$ cat config.mk
export PLATFORM = asap7
export DESIGN_NAME = value_search
export DESIGN_NICKNAME = d
export VERILOG_FILES = /design/src/rtl/value_search.sv
export SDC_FILE = /design/constraint.sdc
export NUM_CORES = 1
export LEC_CHECK = 0
export ABC_AREA = 0
export ABC_CLOCK_PERIOD_IN_PS = 580
export BUFFER_PORTS_ARGS = -buffer_cell BUFx2_ASAP7_75t_R
export CAP_MARGIN = 10
export CORE_ASPECT_RATIO = 1.4
export CORE_MARGIN = 1.5
export CORE_UTILIZATION = 35
export CORNER = TC
export CTS_CLUSTER_DIAMETER = 5
export DETAILED_ROUTE_END_ITERATION = 10
export GPL_TIMING_DRIVEN = 0
export PLACE_DENSITY = 0.57
export SLEW_MARGIN = 20
export SYNTH_ARGS = -nofsm -noshare
export SYNTH_HDL_FRONTEND = slang
export SYNTH_SLANG_ARGS = --single-unit
$ cat constraint.sdc
# times in ps, capacitances in fF
create_clock -name clk -period 580 [get_ports clk]
set_clock_uncertainty 20 [all_clocks]
set_input_delay 116 -clock clk [delete_from_list [all_inputs] [get_ports clk]]
set_output_delay 116 -clock clk [all_outputs]
set_load 1 [all_outputs]
$ cat src/rtl/value_search.sv
// value_search: sequential equality search engine.
// A candidate counter sweeps upward from 0 to a captured limit. Each cycle the
// candidate is compared against a captured target. The block reports the first
// match, or reports that no value in range matches.
// Optional feature macro: VALUE_SEARCH_ABORT_EN adds an 'abort' input that ends
// a running search early with found=0.
module value_search #(
    parameter int W = 4
) (
    input  logic         clk,
    input  logic         rst,
    input  logic         start,
`ifdef VALUE_SEARCH_ABORT_EN
    input  logic         abort,
`endif
    input  logic [W-1:0] target,
    input  logic [W-1:0] limit,
    output logic         busy,
    output logic         done,
    output logic         found,
    output logic [W-1:0] result
);

    typedef enum logic {
        S_IDLE   = 1'b0,
        S_SEARCH = 1'b1
    } state_t;

    state_t         r_state;
    logic [W-1:0]   r_cand;
    logic [W-1:0]   r_target;
    logic [W-1:0]   r_limit;
    logic           r_busy;
    logic           r_done;
    logic           r_found;
    logic [W-1:0]   r_result;

    logic           w_hit;
    logic           w_at_limit;
    logic           w_abort;

    // Bitwise equality: every bit pair must agree (XNOR, then AND-reduce).
    function automatic logic eq_w(input logic [W-1:0] a, input logic [W-1:0] b);
        return &(a ~^ b);
    endfunction

    assign w_hit      = eq_w(r_cand, r_target);
    assign w_at_limit = eq_w(r_cand, r_limit);
`ifdef VALUE_SEARCH_ABORT_EN
    assign w_abort    = abort;
`else
    assign w_abort    = 1'b0;
`endif

    // Search controller: captures the request, steps the candidate, and
    // registers the completion outputs. The candidate stops at the limit, so
    // it never wraps even when the limit is the all-ones value.
    always_ff @(posedge clk) begin
        if (rst) begin
            r_state  <= S_IDLE;
            r_cand   <= '0;
            r_target <= '0;
            r_limit  <= '0;
            r_busy   <= 1'b0;
            r_done   <= 1'b0;
            r_found  <= 1'b0;
            r_result <= '0;
        end else begin
            r_done <= 1'b0;
            case (r_state)
                S_IDLE: begin
                    if (start) begin
                        r_target <= target;
                        r_limit  <= limit;
                        r_cand   <= '0;
                        r_found  <= 1'b0;
                        r_result <= '0;
                        r_busy   <= 1'b1;
                        r_state  <= S_SEARCH;
                    end
                end
                S_SEARCH: begin
                    if (w_abort) begin
                        r_found  <= 1'b0;
                        r_result <= '0;
                        r_done   <= 1'b1;
                        r_busy   <= 1'b0;
                        r_state  <= S_IDLE;
                    end else if (w_hit) begin
                        r_found  <= 1'b1;
                        r_result <= r_cand;
                        r_done   <= 1'b1;
                        r_busy   <= 1'b0;
                        r_state  <= S_IDLE;
                    end else if (w_at_limit) begin
                        r_found  <= 1'b0;
                        r_result <= '0;
                        r_done   <= 1'b1;
                        r_busy   <= 1'b0;
                        r_state  <= S_IDLE;
                    end else begin
                        r_cand <= r_cand + 1'b1;
                    end
                end
                default: begin
                    r_state <= S_IDLE;
                    r_busy  <= 1'b0;
                end
            endcase
        end
    end

    assign busy   = r_busy;
    assign done   = r_done;
    assign found  = r_found;
    assign result = r_result;

endmodule

==> results of run 1 <==
==> critical path, stage by stage (launching register included) <==
cell      delay [ps]
DFFHQNx1          56
INVx1             17
BUFx2             22
==> power groups by stage <==
stage | combinational [mW] | clock (mW) | sequential (mW)
floorplan | 0.0212 | 0 | 0.0475
global placement | 0.0252 | 0 | 0.0478
detailed placement | 0.0257 | 0 | 0.0478
CTS | 0.0257 | 0.0207 | 0.0459
global route | 0.0268 | 0.0215 | 0.0461
finish | 0.0257 | 0.0200 | 0.0459
==> worst max-delay path by stage <==
| stage | end | depth (start not counted) | slack, ps |
|---|---|---|---|
| 2_1_floorplan | r_cand[3] | 3 | 309 |
| 3_3_place_gp | r_cand[3] | 4 | 265 |
| 3_5_place_dp | r_cand[3] | 4 | 264 |
| 4_1_cts | result[1] | 2 | 298 |
| 5_1_grt | result[1] | 2 | 292 |
| 6_report | result[1] | 2 | 300 |
==> logic make-up (layout without fill, tap and decap cells) <==
family                 Yosys count  in the layout  synth area share
buffers and inverters           24             45            0.0930
flip-flops                      20             20             0.345
AND/OR/NAND/NOR                 42             42             0.234
AO/OA/AOI/OAI                   25             25             0.177
XOR/XNOR                        16             16             0.152
==> synth_stat cells, types with 2 or more instances <==
library cell	count
BUFx4f	2
NAND2x1	12
XNOR2x2	8
AND3x1	3
DFFHQNx1	20
AO21x1	2
AO32x1	4
BUFx2	5
NOR2x1	4
OR4x1	8
OR3x1	3
BUFx3	3
INVx1	13
OA211x2	11
AND4x1	8
OA21x2	5
XOR2x2	8
AND2x2	2
==> routing by layer <==
layer	track usage	wire, um	vias up
M2	0.0708	118	676
M4	0.0137	17	16
M1	-	-	489
M7	0	0	-
M6	0	0	0
M5	0.0152	12	0
M3	0.101	191	50
==> area by class of cell <==
| class | count | area share |
|---|---|---|
| repair buffers | 17 | 0.0613 |
| inverters | 13 | 0.0281 |
| clock buffers | 3 | 0.0108 |
| flip-flops and latches | 20 | 0.289 |
| well taps | 60 | 0.0866 |
| plain buffers | 11 | 0.0498 |
| multi-input cells | 83 | 0.471 |
| clock inverters | 1 | 0.00361 |
==> placed cells by master, fill, tap and decap left out <==
cell type   n
BUFx2      25
DFFHQNx1   20
INVx1      13
NAND2x1    12
OA211x2    11
XNOR2x2     8
AND4x1      8
XOR2x2      8
OR4x1       8
OA21x2      5
NOR2x1      4
AO32x1      4
BUFx3       3
OR3x1       3
AND3x1      3
BUFx4f      2
AND2x2      2
AO21x1      2
BUFx6f      1
AND5x1      1
OR5x1       1
OAI21x1     1
AO31x2      1
AOI221x1    1
INVx3       1
==> flip-flops by register name, indices dropped and copies added (netlist names) <==
| name | flops |
|---|---|
| busy | 1 |
| done | 1 |
| found | 1 |
| r_cand | 4 |
| r_limit | 4 |
| r_state | 1 |
| r_target | 4 |
| result | 4 |
==> stage by stage <==
step	utilization	setup slack, ps	cells	hold slack [ps]
after CTS	0.428	298	208	43.1
after global placement	0.422	265	204	41.6
after global routing	0.428	292	208	47.2
after floorplan	-	309	127	37.8
final	0.428	300	208	42.0
after detailed placement	0.422	264	204	44.0
==> results.json, run 1 <==
{
  "fill_cells": 262,
  "comb_power_share": 0.280,
  "rr_worst_depth": 6,
  "slew_viol_final": 0,
  "power_frac_seq": 0.501,
  "start_kind": "flip-flop",
  "wire_per_inst_um": 1.63,
  "hp-start": "busy",
  "cp.arrival_ps": 144,
  "start_util": 0.358,
  "gr-total-overflow": 0,
  "status": "finished, final reports clean",
  "synth_area_sq_um": 16.9,
  "grt_pass1_wl_um": 531,
  "required_ps": 444,
  "pwr-share-clk": 0.219,
  "cts_root_buf": "BUFx2",
  "io_pins": 18,
  "design_area_sq_um": 20.2,
  "fmax_mhz": 3570,
  "ir_drop_mv": 1.29,
  "drive_gt1_frac": 0.453,
  "fin_nets": 160,
  "place_area_sq_um": 19.9,
  "cp-end-kind": "output pin",
  "synthToLayoutAreaGrowth_pct": 19.4,
  "holdPathEnd": "busy",
  "synthFlopType": "DFFHQNx1",
  "routed_via_density": 5.92,
  "portBuffers": 17,
  "timing.slew.headroom": 0.697,
  "die_x_um": 8.88,
  "hold_violations": 0,
  "cts.sinks": 20,
  "switching_share": 0.317,
  "ctsResizeCount": 0,
  "setup_viol": 0,
  "ys_async_sr_fraction": 0,
  "drt_iter0_drc": 47,
  "switchingPower_mw": 0.0290,
  "worstReg2RegEnd": "found",
  "routed_wirelength_um": 339,
  "synthCells": 127,
  "grt_pass1_vias": 1169,
  "grt_max_degree": 13,
  "grtUsageTotal": 0.0419,
  "ys_types": 24,
  "drtPass1Iterations": 4,
  "tns_ps": 0,
  "tritoncts": "built",
  "clkTransAtPathRegs_ps": 40,
  "ys_top_cells_by_area": "DFFHQNx1, OA211x2, XNOR2x2, XOR2x2, NAND2x1",
  "place_hpwl_um": 262,
  "htree_levels": 1,
  "internal_power_mw": 0.0626,
  "route.vias.total": 1231,
  "synth_nets": 138,
  "drc": 0,
  "yosysTopAreaCell": "DFFHQNx1",
  "r2r_start": "r_cand[0]",
  "dieArea_sq_um": 99.7,
  "cp-startpoint": "result[1]",
  "p_per_area_mw_per_mm2": 4530,
  "ff_latch_area_sq_um": 5.83,
  "power_mw": 0.0916,
  "criticalPathCategory": "reg2out",
  "hp-class": "reg2reg",
  "rsz0062_at_grt": "no",
  "ys_ff_latch": 20,
  "num_rows": 30,
  "multiInputGateArea_sq_um": 9.52,
  "finalCritPeriodShare": 0.483,
  "ys_warn_count": 1,
  "p_leak_nw": 17.0,
  "coreArea_sq_um": 47.2,
  "crit_path_max_fanout": 3,
  "synth_top_area_frac": 0.345,
  "antenna_cells": 0,
  "cts.path.max_buffers": 2,
  "ctsHoldBuffers": 0,
  "clkLatencyLatePin_ps": 49,
  "cts_buffers": 3,
  "antenna_left": 0,
  "period_needed_ps": 280,
  "worst_pin_slew_ps": 97.0,
  "syn_area_per_cell_sq_um": 0.133,
  "cap_viol_max_count": 0,
  "fp.dieH_um": 11.2,
  "cts_setup_buffers": 0,
  "hold_path_depth": 1,
  "gp_congestion": 0.502,
  "ys_seq_area_frac": 0.345,
  "rrSetupSlack_ps": 310
}
Note: power is estimated with default switching activity, not from simulation.
==> run 2: changes to the inputs <==
--- a/config.mk
+++ b/config.mk
@@ -5,8 +5,8 @@
 export SDC_FILE = /design/constraint.sdc
 export NUM_CORES = 1
 export LEC_CHECK = 0
-export ABC_AREA = 0
-export ABC_CLOCK_PERIOD_IN_PS = 580
+export ABC_AREA = 1
+export ABC_CLOCK_PERIOD_IN_PS = 250
 export BUFFER_PORTS_ARGS = -buffer_cell BUFx2_ASAP7_75t_R
 export CAP_MARGIN = 10
 export CORE_ASPECT_RATIO = 1.4
@@ -16,7 +16,7 @@
 export CTS_CLUSTER_DIAMETER = 5
 export DETAILED_ROUTE_END_ITERATION = 10
 export GPL_TIMING_DRIVEN = 0
-export PLACE_DENSITY = 0.57
+export PLACE_DENSITY = 0.59
 export SLEW_MARGIN = 20
 export SYNTH_ARGS = -nofsm -noshare
 export SYNTH_HDL_FRONTEND = slang
==> constraint.sdc (replaced) <==
# times in ps, capacitances in fF
create_clock -name clk -period 250 [get_ports clk]
set_clock_uncertainty 20 [all_clocks]
set_input_delay 50 -clock clk [delete_from_list [all_inputs] [get_ports clk]]
set_output_delay 50 -clock clk [all_outputs]
set_load 1 [all_outputs]
==> results.json, run 2 <==
{
  "hold_violations": 0,
  "fin_nets": 159,
  "drtPass1Iterations": 2,
  "portBuffers": 16,
  "grtUsagem3": 0.0697,
  "start_kind": "flip-flop",
  "place_area_sq_um": 18.8,
  "cts_buffers": 3,
  "routed_wirelength_um": 253,
  "setup_viol": 9,
  "place_inst": 191,
  "synthCells": 117,
  "wl_m2_um": 101,
  "synthToLayoutAreaGrowth_pct": 26.1,
  "mostFrequentLayoutCells": "BUFx2, DFFHQNx1, NAND2x1",
  "routed_via_density": 4.82,
  "cp.arrival_ps": 269,
  "io_pins": 18,
  "multiInputGateArea_sq_um": 9.00,
  "grt_max_degree": 11,
  "ir_drop_mv": 4.18,
  "gr-total-overflow": 0,
  "cts.path.max_buffers": 2,
  "layout_commonest_cell": "BUFx2",
  "synthFlopType": "DFFHQNx1",
  "synth_top_area_frac": 0.365,
  "p_leak_nw": 17.2,
  "yosys-top-cells-count": "DFFHQNx1, NAND2x1, INVx1",
  "criticalPathCategory": "reg2reg",
  "die_x_um": 8.71,
  "syn_area_per_cell_sq_um": 0.137,
  "grtUsageTotal": 0.0351,
  "dieArea_sq_um": 95.8,
  "cts_root_buf": "BUFx2",
  "yosysTopAreaCell": "DFFHQNx1",
  "fill_cells": 248,
  "fmax_mhz": 3910,
  "grt_pass1_vias": 999,
  "tns_ps": -27.7,
  "coreArea_sq_um": 44.4,
  "drt_iter0_drc": 22,
  "drc": 0,
  "postLayoutCoreUtil": 0.454,
  "route.vias.total": 984,
  "fp.dieH_um": 11.0,
  "clkLatencyLatePin_ps": 46,
  "cp-end-kind": "flip-flop",
  "gp_congestion": 0.484,
  "place_hpwl_um": 195,
  "ff_latch_area_sq_um": 5.86,
  "tritoncts": "built",
  "ys_ff_latch": 20,
  "ys_top_cells_by_area": "DFFHQNx1, NAND2x1, XOR2x2, NAND3x1, AOI21x1",
  "rsz0062_at_grt": "yes",
  "synth_area_sq_um": 16.0,
  "rr_worst_depth": 7,
  "p_per_area_mw_per_mm2": 10400,
  "required_ps": 263,
  "hp-class": "in2reg",
  "ys_warn_count": 1,
  "yosysMostFrequentCell": "DFFHQNx1",
  "ys_seq_area_frac": 0.365,
  "busiest_layer": "M2",
  "worst_pin_slew_ps": 57.6,
  "slew_viol_final": 0,
  "ys_async_sr_fraction": 0,
  "status": "finished with violations",
  "num_rows": 29,
  "grt_pass1_wl_um": 430,
  "ys_types": 22,
  "htree_levels": 1,
  "antenna_cells": 0,
  "ctsHoldBuffers": 0,
  "clkTransAtPathRegs_ps": 34,
  "final_cells": 204,
  "layout_setup_ws_ps": -5.81,
  "synth_nets": 128,
  "wl_m3_um": 127,
  "period_needed_ps": 256,
  "hold_path_depth": 2,
  "wl_m4_um": 17,
  "cts.sinks": 20,
  "m4_usage": 0.0126,
  "cap_viol_max_count": 0,
  "use_m2": 0.0733,
  "antenna_left": 0,
  "timing.slew.headroom": 0.820,
  "finalCritPeriodShare": 1.02,
  "start_util": 0.360,
  "wire_per_inst_um": 1.24,
  "design_area_sq_um": 20.1,
  "crit_path_max_fanout": 6,
  "drive_gt1_frac": 0.432,
  "violations": "negative setup slack",
  "rrSetupSlack_ps": -6
}
## run 2: what timing repair did
item	in CTS	in global routing
pin swaps	14	6
setup buffers	8	2
gates resized for setup	2	1
setup endpoints to repair	15	12
## run 2: per-stage QoR
stage | power (mW) | hold WS (ps) | setup WS [ps]
5_1_grt | 0.217 | 7.07 | -14.8
3_3_place_gp | 0.164 | 48.1 | -23.6
2_1_floorplan | 0.157 | 49.4 | -10.0
4_1_cts | 0.211 | 6.67 | -8.35
6_report | 0.210 | 7.37 | -5.81
3_5_place_dp | 0.165 | 49.2 | -25.9
## run 2: critical path: stages, from the launching register on
cell and delay [ps]:
DFFHQNx2 78, XOR2x2 41, NOR2x1 13, AND2x2 22, OAI21x1 17, BUFx6f 25, NAND3x1 13, AOI21x1 12
## run 2: metal layers
layer	vias up	part of all wire
M7	-	0
M6	0	0
M5	0	0.028
M4	9	0.067
M3	35	0.50
M2	517	0.40
M1	423	-
## run 2: logic make-up (layout without fill, tap and decap cells)
| logic type | count (synthesis) | count (layout) | synth area share |
|---|---|---|---|
| AND/OR/NAND/NOR | 40 | 40 | 0.268 |
| buffers and inverters | 21 | 50 | 0.0721 |
| AO/OA/AOI/OAI | 23 | 23 | 0.161 |
| XOR/XNOR | 13 | 13 | 0.133 |
| flip-flops | 20 | 20 | 0.365 |
## run 2: power breakdown
group | internal [mW] | leakage [nW] | switching (mW)
Combinational | 0.0322 | 12.4 | 0.0312
Clock | 0.0126 | 0.205 | 0.0286
Sequential | 0.102 | 4.57 | 0.00436
## run 2: layout make-up
cell class | instances | share of cell area
Sequential cell | 20 | 0.291
Inverter | 16 | 0.0355
Tap cell | 58 | 0.0839
Timing Repair Buffer | 26 | 0.110
Clock buffer | 3 | 0.0109
Buffer | 5 | 0.0224
Multi-Input combinational cell | 76 | 0.446
## run 2: path summary, 6_finish.rpt
kind | startpoint | endpoint
max reg2reg | r_cand[3] | result[1]
max | r_cand[3] | result[1]
min reg2reg | result[0] | result[0]
min | rst | r_cand[1]
==> run 3: changes to the inputs <==
--- a/config.mk
+++ b/config.mk
@@ -16,7 +16,6 @@
 export CTS_CLUSTER_DIAMETER = 5
 export DETAILED_ROUTE_END_ITERATION = 10
 export GPL_TIMING_DRIVEN = 0
-export PLACE_DENSITY = 0.59
 export SLEW_MARGIN = 20
 export SYNTH_ARGS = -nofsm -noshare
 export SYNTH_HDL_FRONTEND = slang
==> results.json, run 3 (synthesis results as in run 2) <==
{
  "status": "finished with violations",
  "violations": "negative setup slack",
  "coreArea_sq_um": 44.4,
  "criticalPathCategory": "reg2reg",
  "wl_m4_um": 15,
  "cp.arrival_ps": 274,
  "path_cells": "XOR2x2 > NOR2x1 > AND2x2 > OAI21x1 > BUFx6f > AND3x2",
  "switchingPower_mw": 0.0665,
  "num_rows": 29,
  "switching_share": 0.306,
  "grt_pass1_wl_um": 420,
  "setup_viol": 10,
  "route.vias.total": 966,
  "routed_wirelength_um": 253,
  "cts.sinks": 20,
  "antenna_cells": 0,
  "finalCritPeriodShare": 1.03,
  "die_x_um": 8.71,
  "drt_iter0_drc": 10,
  "routed_via_density": 4.74,
  "final_cells": 204,
  "ctsHoldBuffers": 0,
  "antenna_left": 0,
  "gr-total-overflow": 0,
  "wl_m3_um": 127,
  "ir_drop_mv": 3.94,
  "rsz0062_at_grt": "yes",
  "period_needed_ps": 258,
  "clkTransAtPathRegs_ps": 36,
  "max_stage_delay_ps": 76,
  "p_per_area_mw_per_mm2": 10600,
  "grtUsageTotal": 0.0341,
  "fmax_mhz": 3880,
  "grt_pass1_vias": 985,
  "required_ps": 266,
  "tritoncts": "built",
  "internal_power_mw": 0.151,
  "cts.path.max_buffers": 2,
  "gp_congestion": 0.478,
  "slew_viol_final": 0,
  "p_leak_nw": 17.4,
  "mostFrequentLayoutCells": "BUFx2, DFFHQNx1, NAND2x1",
  "grt_max_degree": 12,
  "timing.slew.headroom": 0.822,
  "tns_ps": -49.2,
  "place_ws_ps": -22.7,
  "place_hpwl_um": 195,
  "cts_root_buf": "BUFx2",
  "layout_setup_ws_ps": -7.90,
  "place_area_sq_um": 18.8,
  "drtPass1Iterations": 2,
  "drive_gt1_frac": 0.445,
  "start_kind": "flip-flop",
  "dieArea_sq_um": 95.8,
  "power_mw": 0.218,
  "htree_levels": 1,
  "clkLatencyLatePin_ps": 47,
  "cap_viol_max_count": 0,
  "cp_num_buf_inv": 1,
  "wl_m2_um": 101,
  "hold_violations": 0,
  "place_inst": 191,
  "start_util": 0.360,
  "wire_per_inst_um": 1.24,
  "pwr-share-clk": 0.229,
  "cp_top_family": "flip-flops",
  "worst_pin_slew_ps": 57.0,
  "hp-class": "in2reg",
  "power_frac_seq": 0.486,
  "cts_buffers": 3,
  "cp-end-kind": "flip-flop",
  "fin_nets": 158,
  "layout_commonest_cell": "BUFx2",
  "portBuffers": 16,
  "drc": 0,
  "slowest_stage": "DFFHQNx1",
  "crit_path_max_fanout": 7,
  "comb_power_share": 0.284,
  "fill_cells": 232,
  "synthToLayoutAreaGrowth_pct": 27.8,
  "fp.dieH_um": 11.0,
  "io_pins": 18,
  "postLayoutCoreUtil": 0.460,
  "holdWs_ps": 6.35,
  "design_area_sq_um": 20.4
}
==> run 3: changes by cell type in the layout (fill, tap and decap cells not counted) <==
cell / previous run / this run
BUFx6f: 4 / 3
NAND3x1: 7 / 5
BUFx4f: 0 / 1
NOR2x2: 0 / 1
DFFHQNx2: 2 / 1
NAND3x2: 1 / 3
NOR2x1: 10 / 9
DFFHQNx1: 18 / 19
==> run 3: power groups by stage <==
stage,Sequential [mW],Clock (mW),Combinational [mW]
after global routing,0.106,0.0533,0.0649
after detailed placement,0.111,0,0.0543
final,0.106,0.0499,0.0618
after CTS,0.106,0.0511,0.0608
after floorplan,0.110,0,0.0468
after global placement,0.111,0,0.0537
==> run 3: path summary, 6_finish.rpt <==
kind,startpoint,to,slack (ps),cells after the start
worst max-delay path,r_cand[3],busy,-8,6
worst min-delay path,rst,found,6,2
worst max register to register,r_cand[3],busy,-8,6
worst min register to register,result[0],result[0],47,3
==> run 3: repair_timing <==
action | 4_1_cts | 5_1_grt
setup buffers | 8 | 1
resized for setup | 2 | 3
endpoints found under the setup margin | 14 | 12
pin swaps | 5 | 9
==> run 3: layout make-up <==
type,count,area (sq um),share of cell area
clock buffer,4,0.335,0.0164
timing repair buffer,25,2.07,0.101
sequential,20,5.85,0.286
inverter,16,0.714,0.0350
buffer,5,0.452,0.0221
multi-input combinational,76,9.32,0.456
tap,58,1.69,0.0828
==> run 3: layer usage <==
metal  vias to the layer above  part of all wire  global-route usage
M7                           -                 0                   0
M6                           0                 0                   0
M5                           0             0.036              0.0148
M4                           9             0.059              0.0135
M3                          33              0.50              0.0700
M2                         505              0.40              0.0673
M1                         419                 -                   -
